[src/rtl/dm_bus_bridge.sv]
// MEM-stage data bus bridge: posts stores through a one-entry write buffer and
// stalls loads until the full word returns over a single-outstanding valid/ready bus.
module dm_bus_bridge #(
  parameter int ADDR_W = 32
) (
  input  logic              clk,
  input  logic              reset,
  input  logic [ADDR_W-1:0] cpu_addr,
  input  logic [3:0]        cpu_byteen,
  input  logic [31:0]       cpu_wdata,
  input  logic              cpu_rd,
  output logic [31:0]       cpu_rdata,
  output logic              stall,
  output logic              bus_valid,
  output logic              bus_we,
  output logic [ADDR_W-1:0] bus_addr,
  output logic [3:0]        bus_byteen,
  output logic [31:0]       bus_wdata,
  input  logic              bus_ready,
  input  logic [31:0]       bus_rdata,
  input  logic              bus_rvalid
);

  typedef enum logic [1:0] {IDLE, RD_REQ, RD_WAIT, RESP} state_t;

  state_t            state_q, state_d;
  logic              wb_full_q, wb_full_d;
  logic [ADDR_W-1:0] wb_addr_q, wb_addr_d;
  logic [3:0]        wb_be_q, wb_be_d;
  logic [31:0]       wb_data_q, wb_data_d;
  logic [31:0]       rdata_q, rdata_d;
  logic              bus_valid_q, bus_valid_d;
  logic              bus_we_q, bus_we_d;
  logic [ADDR_W-1:0] bus_addr_q, bus_addr_d;
  logic [3:0]        bus_be_q, bus_be_d;
  logic [31:0]       bus_wdata_q, bus_wdata_d;

  logic              is_store;
  logic              handshake;
  logic [ADDR_W-1:0] word_addr;

  // A load with nonzero byte enables is treated purely as a load.
  assign is_store  = (cpu_byteen != 4'b0000) && !cpu_rd;
  assign handshake = bus_valid_q && bus_ready;
  assign word_addr = cpu_addr & ~ADDR_W'(3);

  assign stall = !reset && ((is_store && wb_full_q) || (cpu_rd && state_q != RESP));

  always_comb begin
    state_d     = state_q;
    wb_full_d   = wb_full_q;
    wb_addr_d   = wb_addr_q;
    wb_be_d     = wb_be_q;
    wb_data_d   = wb_data_q;
    rdata_d     = rdata_q;
    bus_valid_d = bus_valid_q;
    bus_we_d    = bus_we_q;
    bus_addr_d  = bus_addr_q;
    bus_be_d    = bus_be_q;
    bus_wdata_d = bus_wdata_q;

    if (wb_full_q && handshake && bus_we_q) begin
      wb_full_d = 1'b0;
    end
    if (is_store && !wb_full_q) begin
      wb_full_d = 1'b1;
      wb_addr_d = word_addr;
      wb_be_d   = cpu_byteen;
      wb_data_d = cpu_wdata;
    end

    case (state_q)
      IDLE:    if (cpu_rd && !wb_full_q) state_d = RD_REQ;
      RD_REQ:  if (handshake) state_d = RD_WAIT;
      RD_WAIT: begin
        if (bus_rvalid) begin
          rdata_d = bus_rdata;
          state_d = RESP;
        end
      end
      RESP:    state_d = IDLE;
      default: state_d = IDLE;
    endcase

    // Bus registers are loaded from next-state so requests appear one cycle after the decision.
    if (bus_valid_q && !bus_ready) begin
      bus_valid_d = 1'b1;
    end else if (state_d == RD_REQ) begin
      bus_valid_d = 1'b1;
      bus_we_d    = 1'b0;
      bus_addr_d  = word_addr;
      bus_be_d    = 4'b1111;
    end else if (wb_full_d && state_d == IDLE) begin
      bus_valid_d = 1'b1;
      bus_we_d    = 1'b1;
      bus_addr_d  = wb_addr_d;
      bus_be_d    = wb_be_d;
      bus_wdata_d = wb_data_d;
    end else begin
      bus_valid_d = 1'b0;
      bus_we_d    = 1'b0;
    end
  end

  always_ff @(posedge clk or posedge reset) begin
    if (reset) begin
      state_q     <= IDLE;
      wb_full_q   <= 1'b0;
      wb_addr_q   <= '0;
      wb_be_q     <= '0;
      wb_data_q   <= '0;
      rdata_q     <= '0;
      bus_valid_q <= 1'b0;
      bus_we_q    <= 1'b0;
      bus_addr_q  <= '0;
      bus_be_q    <= '0;
      bus_wdata_q <= '0;
    end else begin
      state_q     <= state_d;
      wb_full_q   <= wb_full_d;
      wb_addr_q   <= wb_addr_d;
      wb_be_q     <= wb_be_d;
      wb_data_q   <= wb_data_d;
      rdata_q     <= rdata_d;
      bus_valid_q <= bus_valid_d;
      bus_we_q    <= bus_we_d;
      bus_addr_q  <= bus_addr_d;
      bus_be_q    <= bus_be_d;
      bus_wdata_q <= bus_wdata_d;
    end
  end

  assign cpu_rdata  = rdata_q;
  assign bus_valid  = bus_valid_q;
  assign bus_we     = bus_we_q;
  assign bus_addr   = bus_addr_q;
  assign bus_byteen = bus_be_q;
  assign bus_wdata  = bus_wdata_q;

endmodule
[config.mk]
export PLATFORM = ihp-sg13g2
export DESIGN_NAME = dm_bus_bridge
export DESIGN_NICKNAME = d
export VERILOG_FILES = /design/src/rtl/dm_bus_bridge.sv
export SDC_FILE = /design/constraint.sdc
export NUM_CORES = 1
export LEC_CHECK = 0
export BUFFER_PORTS_ARGS = -buffer_cell sg13g2_buf_2
export CAP_MARGIN = 20
export CELL_PAD_IN_SITES_DETAIL_PLACEMENT = 0
export CELL_PAD_IN_SITES_GLOBAL_PLACEMENT = 1
export CORE_ASPECT_RATIO = 1.75
export CORE_MARGIN = 20
export CORE_UTILIZATION = 40
export DETAILED_ROUTE_END_ITERATION = 10
export PLACE_DENSITY = 0.74
export RECOVER_POWER = 25
export SYNTH_ARGS = -nofsm -noshare
export SYNTH_HDL_FRONTEND = slang
export SYNTH_SLANG_ARGS = --single-unit
[constraint.sdc]
create_clock -name clk -period 3.8 [get_ports clk]
set_input_delay 0.76 -clock clk [delete_from_list [all_inputs] [get_ports clk]]
set_output_delay 0.76 -clock clk [all_outputs]
set_load 0.02 [all_outputs]
* Yosys cells after proc, flatten, opt, wreduce, memory -nomap -nowiden
Cells that the tools add are included.
Widths: inputs -> output; s select.
** Word-level totals
- Bits in registers :: 173
- Input port bits :: 105
- Output and inout port bits :: 103
- Logic and storage cells :: 58
** Cells by class
- Eq/ne operators :: 5
- Muxes and demuxes :: 17
- Bitwise gates (word level) :: 2
- Reductions and logical operators :: 23
** Operator list (number)
- $mux 32 :: 4
- $mux 4 :: 3
- $logic_and 1x1->1 :: 11
- $pmux 2 s4 :: 1
- $mux 1 :: 6
- $mux 2 :: 3
- $eq 2x1->1 const B :: 2
- $eq 2x2->1 const B :: 2
- $logic_not 1->1 :: 4
- $logic_not 2->1 :: 2
- $reduce_and 2->1 :: 2
- $reduce_bool 4->1 :: 1
- $reduce_and 3->1 :: 1
- $ne 2x2->1 const B :: 1
- $not 1->1 :: 2
- $reduce_bool 2->1 :: 1
- $logic_or 1x1->1 :: 1

* Depth between registers and ports, before layout
Gate-level depths: netlist of the first run.
- Depth after elaboration :: 9
- Gate-level depth with buffers :: 8
- Mapped depth without buffers :: 5

* Worst setup path after synthesis of the first run
OpenSTA, ideal clock, no wires.
- Path kind :: in2out
- Start :: in cpu_byteen[0]
- End :: out stall
- Data arrival time :: 1142 ps
- Data required time :: 3040 ps
- Setup slack :: 1898 ps
- Stages on the path :: 4
- Path buffers :: 0
- Cell sequence :: nor4_2 > nor2b_1 > o21ai_1 > nor2_1
** On the way
- Longest elaborated chain between the ends :: 5
** Ends and longest elaborated chain
- from (decl) :: line 9 : input logic [3:0] cpu_byteen,
- $reduce_bool 4->1 :: line 43 : assign is_store = (cpu_byteen != 4'b0000) && !cpu_rd;
- $logic_and 1x1->1 :: line 43
- $logic_and 1x1->1 :: line 47 : assign stall = !reset && ((is_store && wb_full_q) || (cpu_rd && state_q != RESP));
- $logic_or 1x1->1 :: line 47
- $logic_and 1x1->1 :: line 47
- to (decl) :: line 13 : output logic stall,
No other way between the ends.

* Worst setup path in the final report of the first run
- Start :: in cpu_byteen[3]
- End :: reg bus_wdata_q[23], in the netlist bus_wdata[23]
** On the way
- Elaborated cells between the ends (all ways) :: 7
- Those cells by class :: 2 x mux; 5 x reduce/logical
** RTL lines
- $reduce_bool 4->1 :: line 43
- $logic_and 1x1->1 :: line 43
- $logic_and 1x1->1 :: line 65 : if (is_store && !wb_full_q) begin
- $mux 32 :: line 65
- named net wb_data_d[23] :: line 30 : logic [31:0] wb_data_q, wb_data_d;
- to (signal assigned) :: line 129 : bus_wdata_q <= bus_wdata_d;
- to (decl) :: line 36 : logic [31:0] bus_wdata_q, bus_wdata_d;
The timed path passes the listed nets, and every way through them passes these cells.
A chain may end at the register's enable or synchronous reset.

==> metrics.md, run 1 <==
| Metric | Value |
|---|---|
| DP HPWL | `19900 um` |
| Mapped Cells | `433` |
| CTS Buf Count | `49` |
| # H-tree levels | `5` |
| Die width | `175 um` |
| Final std cells w/o fill | `733` |
| DR iter-0 viols | `156` |
| Rows | `61` |
| Final Util | `52.2%` |
| Synth area leader | `dfrbpq_1` |
| CTS tree | `done` |
| Total leakage power | `1060 nW` |
| Relative slew slack | `77.2%` |
| Flop-to-flop setup slack | `1.75 ns` |
| Status | `finished with violations` |
| Register area | `8480 um^2` |
| Most common cell in the netlist | `mux2_1` |
| Drc violations | `0` |
| Clock insertion delay at the later pin of the skew report | `0.37 ns` |
| Pin count of the biggest net entering global routing | `17` |
| Final setup vio count | `0` |
| HP Class | `register to register` |
| R2r endpoint | `bus_wdata[23]$_DFFE_PP0P_` |
| Drt wl/cell | `34.4 um` |
| Synth top area share | `66.1%` |
| Post-Syn Area | `12800 um^2` |
| Vias/cell | `5.95` |
| Largest cells by area after synthesis | `dfrbpq_1 (66%), mux2_1 (28%), buf_16 (1.1%), buf_8 (0.92%), buf_2 (0.71%)` |
| Grt total ovfl | `0` |
| Fin crit period | `2.37 ns` |
| Hold Crit Depth | `1` |
| Worst endpoint data arrival time | `2.61 ns` |
| Synth cell count leaders | `mux2_1 (196), dfrbpq_1 (173), buf_2 (10), nand2_1 (6), nor2b_1 (6)` |
| Reg2reg start | `wb_full_q$_DFF_PP0_` |
| Core area | `31100 um^2` |
| CP Class | `primary input to register` |
| Die ar. | `48600 um^2` |
| Fin. Hold Viols | `0` |
| # hold bufs at CTS | `0` |
| Fillers | `1624` |
| Initial Util | `41.2%` |
| Fmax | `423 MHz` |
| Vias in the first global route | `5006` |
| CTS clk-pin slew, worst paths | `0.03 ns` |
| CTS Root Cell | `buf_8` |
| Vias | `4362` |
| Multi-input gate area | `3920 um^2` |
| Critical Path Start Type | `primary input` |
| Number of port buffers | `205` |
| Proportion of layout cells with a drive suffix above 1 | `34.5%` |
| Nets | `827` |
| Worst Hold Launch | `wb_addr_q[1]$_DFF_PP0_` |
| Routed wire length on Metal4 | `140 um` |
| Worst setup EP type | `register` |
| Max-fanout violation count | `1` |
| Clock buffer depth | `3` |
| Post-CTS sizing | `0` |
| Failing checks | `fanout limit` |
| Synth warn | `1` |
| GPL Wtd Cong | `0.543` |
| Fin Hold WS | `0.276 ns` |
| IO Pins | `208` |
| TNS Setup | `0 ns` |
| # Taps | `0` |
| Data required time of the worst path | `4.05 ns` |
| RSZ-0062 raised after global routing | `false` |
| Worst slew pin tran | `0.571 ns` |
| Antenna violations before repair | `0` |
| GR Util All Layers | `7.04%` |
| Power Density | `497 nW/um^2` |
| Detail Route Antenna Nets | `0` |
| Tcrit/Tclk final | `62.2%` |
| Die height | `277 um` |
| R2r worst-path depth | `7` |
| First-pass GRT wire length | `38100 um` |
| #FFs+latches synth | `173` |
| Ant diodes | `0` |
| Maxcap violations | `0` |
| Pre-antenna DRT Iters | `4` |
| Synth-to-Final Area Change | `26.6%` |
| Postcts setup bufs | `0` |
| Max Fanout on Critical Path | `8` |
| Clock Skews | `0.00499 ns` |
| Wl on Metal2 | `14300 um` |
| DR WL Metal3 | `10700 um` |
| Final Slew Violations | `0` |
| Peak supply drop | `3680 uV` |
| Placed insts | `671` |
| Hold Path End | `wb_addr_q[1]$_DFF_PP0_` |
| Library cells used by synthesis | `24` |
| CTS Sinks | `173` |
| Sequential area share after synthesis | `66.1%` |
| Main synth FF type | `dfrbpq_1` |
| WL final | `25200 um` |
| Syn Area/Cell | `29.6 um^2` |
| Syn_nets | `538` |
## kinds of logic after synthesis
| kind of cell | after synthesis | share of synthesized area, % |
|---|---|---|
| DFF | 173 | 66.1 |
| muxes | 196 | 27.7 |
| buffers and inverters | 25 | 3.24 |
| AOI/OAI and AO/OA | 7 | 0.580 |
| and+or+nand+nor | 32 | 2.38 |
## per-stage QoR
stage / worst slack [ns] / area, um^2 / power [W]
6_report: 1.43 / 16200 / 0.00807
4_1_cts: 1.54 / 16300 / 0.00816
5_1_grt: 1.22 / 16200 / 0.00842
3_5_place_dp: 1.16 / 14700 / 0.00628
2_1_floorplan: 1.34 / 12800 / 0.00564
3_3_place_gp: 1.20 / 14700 / 0.00621
## power by group
group          total, W  switching (W)  internal, W
combinational   0.00223        0.00100      0.00123
sequential      0.00400       0.000274      0.00373
clock           0.00184       0.000586      0.00126
total           0.00807        0.00186      0.00621
## flip-flops by register name, summed over array words and instances, names as in the netlist
register	count
bus_addr	32
bus_byteen	4
bus_valid	1
bus_wdata	32
bus_we	1
cpu_rdata	32
state_q	2
wb_addr_q	32
wb_be_q	4
wb_data_q	32
wb_full_q	1
## routing by layer
metal   track usage, %  part of all wire [%]  up-vias
Metal4               0                  0.56        0
Metal3            10.4                    43       20
Metal2            18.7                    57     2071
Metal1               -                     -     2271
Metal5               0                     0        -
## critical path, stage by stage
cell and delay (ns):
buf_1 0.07, nor4_1 0.07, nor3_1 0.43, buf_1 0.24, buf_1 0.21, buf_1 0.21
buf_1 0.27, mux2_1 0.23, mux2_1 0.12
## final cells by class
class | instances | share of cell area [%]
clock buffer | 49 | 9.26
clock inverter | 13 | 0.436
inverter | 1 | 0.0335
multi-input combinational | 235 | 24.1
sequential | 173 | 52.2
timing repair buffer | 262 | 14.0
## how the worst max path moves through the flow
stage / from / to / slack [ns] / depth (start not counted)
after floorplan: reset / bus_addr[0]$_DFFE_PP0P_ / 1.34 / 1
after global placement: cpu_byteen[0] / bus_addr[9]$_DFFE_PP0P_ / 1.20 / 8
final: cpu_byteen[3] / bus_wdata[23]$_DFFE_PP0P_ / 1.43 / 9
after CTS: cpu_byteen[0] / bus_addr[9]$_DFFE_PP0P_ / 1.54 / 8
after detailed placement: cpu_byteen[0] / bus_addr[9]$_DFFE_PP0P_ / 1.16 / 8
after global routing: cpu_byteen[3] / bus_addr[9]$_DFFE_PP0P_ / 1.22 / 8
## layout by cell type (no fill, tap or decap)
cell and n:
a21o_1 1, a21o_2 1, a21oi_1 1, a22oi_1 1
and2_1 3, and4_1 1, buf_1 59, buf_16 16
buf_2 203, buf_8 33, dfrbpq_1 173, inv_1 14
mux2_1 196, nand2_1 6, nand2b_1 5, nand3_1 2
nand3b_1 1, nor2_1 2, nor2b_1 6, nor3_1 1
nor4_1 1, o21ai_1 3, or2_1 4
Power figures use the tool's default switching activity.
==> run 2, diff against run 1 <==
- PLACE_DENSITY: 0.74 -> 0.71
- clock period: 3.8 -> 2.3 ns (I/O delays scaled with it)
==> metrics.md, run 2 (synthesis results as in run 1) <==
| Metric | Value |
|---|---|
| Flop-to-flop setup slack | `0.49 ns` |
| CTS Buf Count | `49` |
| Drt wl/cell | `34.3 um` |
| Fillers | `1621` |
| Hold Path End | `wb_addr_q[1]$_DFF_PP0_` |
| CTS Root Cell | `buf_8` |
| Tcrit/Tclk final | `78.7%` |
| Multi-input gate area | `3930 um^2` |
| Postcts setup bufs | `0` |
| Die width | `175 um` |
| R2r endpoint | `bus_wdata[20]$_DFFE_PP0P_` |
| Pre-antenna DRT Iters | `4` |
| Pin count of the biggest net entering global routing | `17` |
| Reg2reg start | `wb_full_q$_DFF_PP0_` |
| Vias in the first global route | `4962` |
| GR Util All Layers | `7.14%` |
| Post-CTS sizing | `0` |
| Max Fanout on Critical Path | `8` |
| Nets | `837` |
| Worst setup EP type | `register` |
| Final Util | `52.6%` |
| Most common cell after layout, fill and taps aside | `buf_2` |
| Total leakage power | `1070 nW` |
| Clock buffer depth | `3` |
| Worst Hold Launch | `wb_addr_q[1]$_DFF_PP0_` |
| Clock Skews | `0.00497 ns` |
| RSZ-0062 raised after global routing | `false` |
| Synth-to-Final Area Change | `27.4%` |
| Final setup vio count | `0` |
| Critical Path Start Type | `register` |
| CP delay by family, top | `buffers and inverters` |
| Initial Util | `41.2%` |
| Core area | `31100 um^2` |
| Data required time of the worst path | `2.55 ns` |
| TNS Setup | `0 ns` |
| Fin. Hold Viols | `0` |
| Buf+Inv Stages, Crit Path | `3` |
| R2r worst-path depth | `6` |
| Placed insts | `681` |
| HP Class | `register to register` |
| CP max stage cell | `nor3_1` |
| Vias/cell | `5.87` |
| First-pass GRT wire length | `38500 um` |
| DP HPWL | `19900 um` |
| # Taps | `0` |
| Cells along the critical path | `nor3_1 > buf_1 > buf_2 > buf_1 > mux2_1 > mux2_1` |
| Crit path largest cell delay | `0.38 ns` |
| Clock insertion delay at the later pin of the skew report | `0.37 ns` |
| Power Density | `818 nW/um^2` |
| Register area | `8480 um^2` |
| Commonest cells after routing, fill and taps aside | `buf_2 (210), mux2_1 (196), dfrbpq_1 (173)` |
| Fin crit period | `1.81 ns` |
| Peak supply drop | `10300 uV` |
| Final Slew Violations | `0` |
| # hold bufs at CTS | `0` |
| Fin Hold WS | `0.274 ns` |
| Maxcap violations | `0` |
| CTS tree | `done` |
| Status | `finished with violations` |
| # H-tree levels | `5` |
| Worst slew pin tran | `0.442 ns` |
| DR iter-0 viols | `218` |
| Relative slew slack | `82.4%` |
| Detail Route Antenna Nets | `0` |
| Failing checks | `fanout limit` |
| Worst endpoint data arrival time | `2.06 ns` |
| Hold Crit Depth | `1` |
| CTS Sinks | `173` |
| Fmax | `552 MHz` |
| Grt total ovfl | `0` |
| CP Class | `register to register` |
| Rows | `61` |
| IO Pins | `208` |
| Proportion of layout cells with a drive suffix above 1 | `35.3%` |
| WL final | `25500 um` |
| Die height | `277 um` |
| Number of port buffers | `205` |
| Max-fanout violation count | `1` |
| Ant diodes | `0` |
| Drc violations | `0` |
| Antenna violations before repair | `0` |
| Vias | `4364` |
| CTS clk-pin slew, worst paths | `0.03 ns` |
| Final std cells w/o fill | `743` |
| Die ar. | `48600 um^2` |
| GPL Wtd Cong | `0.543` |
## run 2: worst reg2reg max path, stage delays in order (launching register included)
cell and delay (ns):
dfrbpq_1 0.20, nor3_1 0.38, buf_1 0.30, buf_2 0.21, buf_1 0.25, mux2_1 0.23, mux2_1 0.12
## run 2: worst max path at each step
stage | startpoint | slack (ns) | cells past startpoint | to
after floorplan | reset | 0.14 | 1 | bus_addr[0]$_DFFE_PP0P_
after global placement | cpu_byteen[3] | 0.33 | 8 | bus_wdata[21]$_DFFE_PP0P_
after detailed placement | cpu_byteen[1] | 0.30 | 8 | bus_wdata[20]$_DFFE_PP0P_
after CTS | wb_full_q$_DFF_PP0_ | 0.64 | 6 | bus_wdata[20]$_DFFE_PP0P_
after global routing | wb_full_q$_DFF_PP0_ | 0.28 | 6 | bus_wdata[26]$_DFFE_PP0P_
final | wb_full_q$_DFF_PP0_ | 0.49 | 6 | bus_wdata[20]$_DFFE_PP0P_
## run 2: area by class of cell
| cell class | instances | area share, % |
|---|---|---|
| clock inverters | 13 | 0.433 |
| repair buffers | 272 | 14.5 |
| inverters | 1 | 0.0333 |
| flip-flops and latches | 173 | 51.8 |
| multi-input cells | 235 | 24.0 |
| clock buffers | 49 | 9.20 |
## run 2: where the power goes
| part | switching (W) | internal (W) |
|---|---|---|
| clock | 0.000988 | 0.00208 |
| sequential | 0.000456 | 0.00616 |
| combinational | 0.00164 | 0.00205 |
## run 2: layer usage
layer | vias up | share of wire (%) | GRT usage (%) | wire length (um)
Metal1 | 2289 | - | - | -
Metal3 | 16 | 43 | 10.7 | 11100
Metal5 | - | 0 | 0 | 0
Metal2 | 2059 | 56 | 18.8 | 14200
Metal4 | 0 | 0.75 | 0 | 192
## run 2: metrics by stage
stage | power (W) | area [um^2] | worst slack (ns)
6_report | 0.0134 | 16300 | 0.490
3_3_place_gp | 0.0103 | 14800 | 0.331
5_1_grt | 0.0140 | 16300 | 0.278
3_5_place_dp | 0.0104 | 14800 | 0.299
4_1_cts | 0.0135 | 16400 | 0.635
2_1_floorplan | 0.00932 | 12800 | 0.136
==> run 3, diff against run 2 <==
- clock period: 2.3 -> 1.9 ns (I/O delays scaled with it)
==> metrics.md, run 3 (synthesis results as in run 1) <==
| Metric | Value |
|---|---|
| Status | `finished with violations` |
| Failing checks | `fanout limit` |
| Final Util | `52.7%` |
| CTS Buf Count | `49` |
| Fin crit period | `1.54 ns` |
| Critical Path Start Type | `register` |
| First-pass GRT wire length | `38600 um` |
| Pin count of the biggest net entering global routing | `17` |
| Die height | `277 um` |
| Reg2reg start | `state_q[0]$_DFF_PP0_` |
| Antenna violations before repair | `0` |
| Detail Route Antenna Nets | `0` |
| Worst endpoint data arrival time | `1.79 ns` |
| Final worst slack | `0.364 ns` |
| CP max stage cell | `buf_1` |
| Rows | `61` |
| Vias in the first global route | `4973` |
| WL final | `25800 um` |
| Vias/cell | `5.94` |
| Flop-to-flop setup slack | `0.36 ns` |
| Final instance area | `16400 um^2` |
| Maxcap violations | `0` |
| # hold bufs at CTS | `0` |
| Ant diodes | `0` |
| R2r endpoint | `bus_addr[22]$_DFFE_PP0P_` |
| Number of port buffers | `205` |
| Max Fanout on Critical Path | `8` |
| Placed insts | `682` |
| R2r worst-path depth | `7` |
| Relative slew slack | `87.6%` |
| Die width | `175 um` |
| Synth-to-Final Area Change | `27.9%` |
| Initial Util | `41.2%` |
| TNS Setup | `0 ns` |
| Die ar. | `48600 um^2` |
| CTS clk-pin slew, worst paths | `0.03 ns` |
| Commonest cells after routing, fill and taps aside | `buf_2 (209), mux2_1 (196), dfrbpq_1 (173)` |
| Power Density | `992 nW/um^2` |
| Total leakage power | `1060 nW` |
| Peak supply drop | `6990 uV` |
| GPL Wtd Cong | `0.555` |
| Placed Area | `14900 um^2` |
| Clock insertion delay at the later pin of the skew report | `0.37 ns` |
| # Taps | `0` |
| CTS tree | `done` |
| Worst Setup EP | `bus_addr[22]$_DFFE_PP0P_` |
| Clock Skews | `0.00813 ns` |
| DP HPWL | `19900 um` |
| CP dominant cell by count | `mux2_1` |
| Final std cells w/o fill | `744` |
| RSZ-0062 raised after global routing | `false` |
| Pre-antenna DRT Iters | `4` |
| Proportion of layout cells with a drive suffix above 1 | `35.6%` |
| Minimum setup slack after placement | `0.128 ns` |
| IO Pins | `208` |
| Nets | `838` |
| DR iter-0 viols | `158` |
| Final setup vio count | `0` |
| CTS Sinks | `173` |
| Worst setup EP type | `register` |
| Vias | `4422` |
| Final Slew Violations | `0` |
| Max-fanout violation count | `1` |
| Clock buffer depth | `3` |
| Post-CTS sizing | `0` |
| Cells along the critical path | `nor2b_1 > a22oi_1 > nand2b_1 > buf_4 > buf_1 > mux2_1 > mux2_1` |
| Most common cell after layout, fill and taps aside | `buf_2` |
| Worst setup path startpoint | `state_q[0]$_DFF_PP0_` |
| # H-tree levels | `5` |
| Data required time of the worst path | `2.15 ns` |
| Core area | `31100 um^2` |
| Grt total ovfl | `0` |
| CP Class | `register to register` |
| Fmax | `651 MHz` |
| Drc violations | `0` |
| HP Class | `primary input to register` |
| Drt wl/cell | `34.7 um` |
| Worst slew pin tran | `0.311 ns` |
| GR Util All Layers | `7.22%` |
| Tcrit/Tclk final | `80.9%` |
| Postcts setup bufs | `0` |
| Crit path largest cell delay | `0.25 ns` |
| CTS Root Cell | `buf_8` |
| Fin. Hold Viols | `0` |
==> run 3: cell count changes in the layout (fill, tap and decap cells not counted), sizes merged <==
cell,change
buf,+1
==> run 3: worst max-delay path, delay by kind of cell (launching register included) <==
| kind | cells | cell delay, ns |
|---|---|---|
| AO/OA/AOI/OAI | 1 | 0.22 |
| buffers and inverters | 2 | 0.39 |
| flip-flops | 1 | 0.22 |
| multiplexers | 2 | 0.33 |
| AND/OR/NAND/NOR | 2 | 0.24 |
==> run 3: how the worst min path moves through the flow <==
stage                     slack [ns]                         to                   start  depth (start not counted)
final                           0.20  cpu_rdata[15]$_DFFE_PP0P_           bus_rdata[15]                          2
after global routing            0.16  cpu_rdata[15]$_DFFE_PP0P_           bus_rdata[15]                          2
after CTS                       0.17  cpu_rdata[15]$_DFFE_PP0P_           bus_rdata[15]                          2
after detailed placement        0.27     wb_addr_q[0]$_DFF_PP0_  wb_addr_q[0]$_DFF_PP0_                          1
after global placement          0.26     wb_addr_q[1]$_DFF_PP0_  wb_addr_q[1]$_DFF_PP0_                          1
after floorplan                 0.25     wb_addr_q[0]$_DFF_PP0_  wb_addr_q[0]$_DFF_PP0_                          1
==> run 3: stage by stage <==
step	power, W	hold WS (ns)
4_1_cts	0.0164	0.170
3_5_place_dp	0.0127	0.265
3_3_place_gp	0.0125	0.263
5_1_grt	0.0170	0.160
2_1_floorplan	0.0113	0.255
6_report	0.0163	0.199
==> run 3: area by class of cell <==
cell class	count	area, um^2
Fill cell	1627	14700
Sequential cell	173	8480
Multi-Input combinational cell	235	3940
Timing Repair Buffer	273	2410
Clock buffer	49	1500
Clock inverter	13	70.8
Inverter	1	5.44
==> run 3: report_power, final <==
part           total, W  internal (W)  switching, W
combinational   0.00455       0.00254       0.00201
sequential      0.00800       0.00745      0.000547
clock           0.00372       0.00252       0.00120
total            0.0163        0.0125       0.00375
==> run 3: metal layers <==
metal | GRT usage, % | wire length (um) | up-vias
Metal3 | 10.9 | 11200 | 22
Metal5 | 0 | 0 | -
Metal2 | 18.9 | 14500 | 2107
Metal4 | 0 | 110 | 0
Metal1 | - | - | 2293
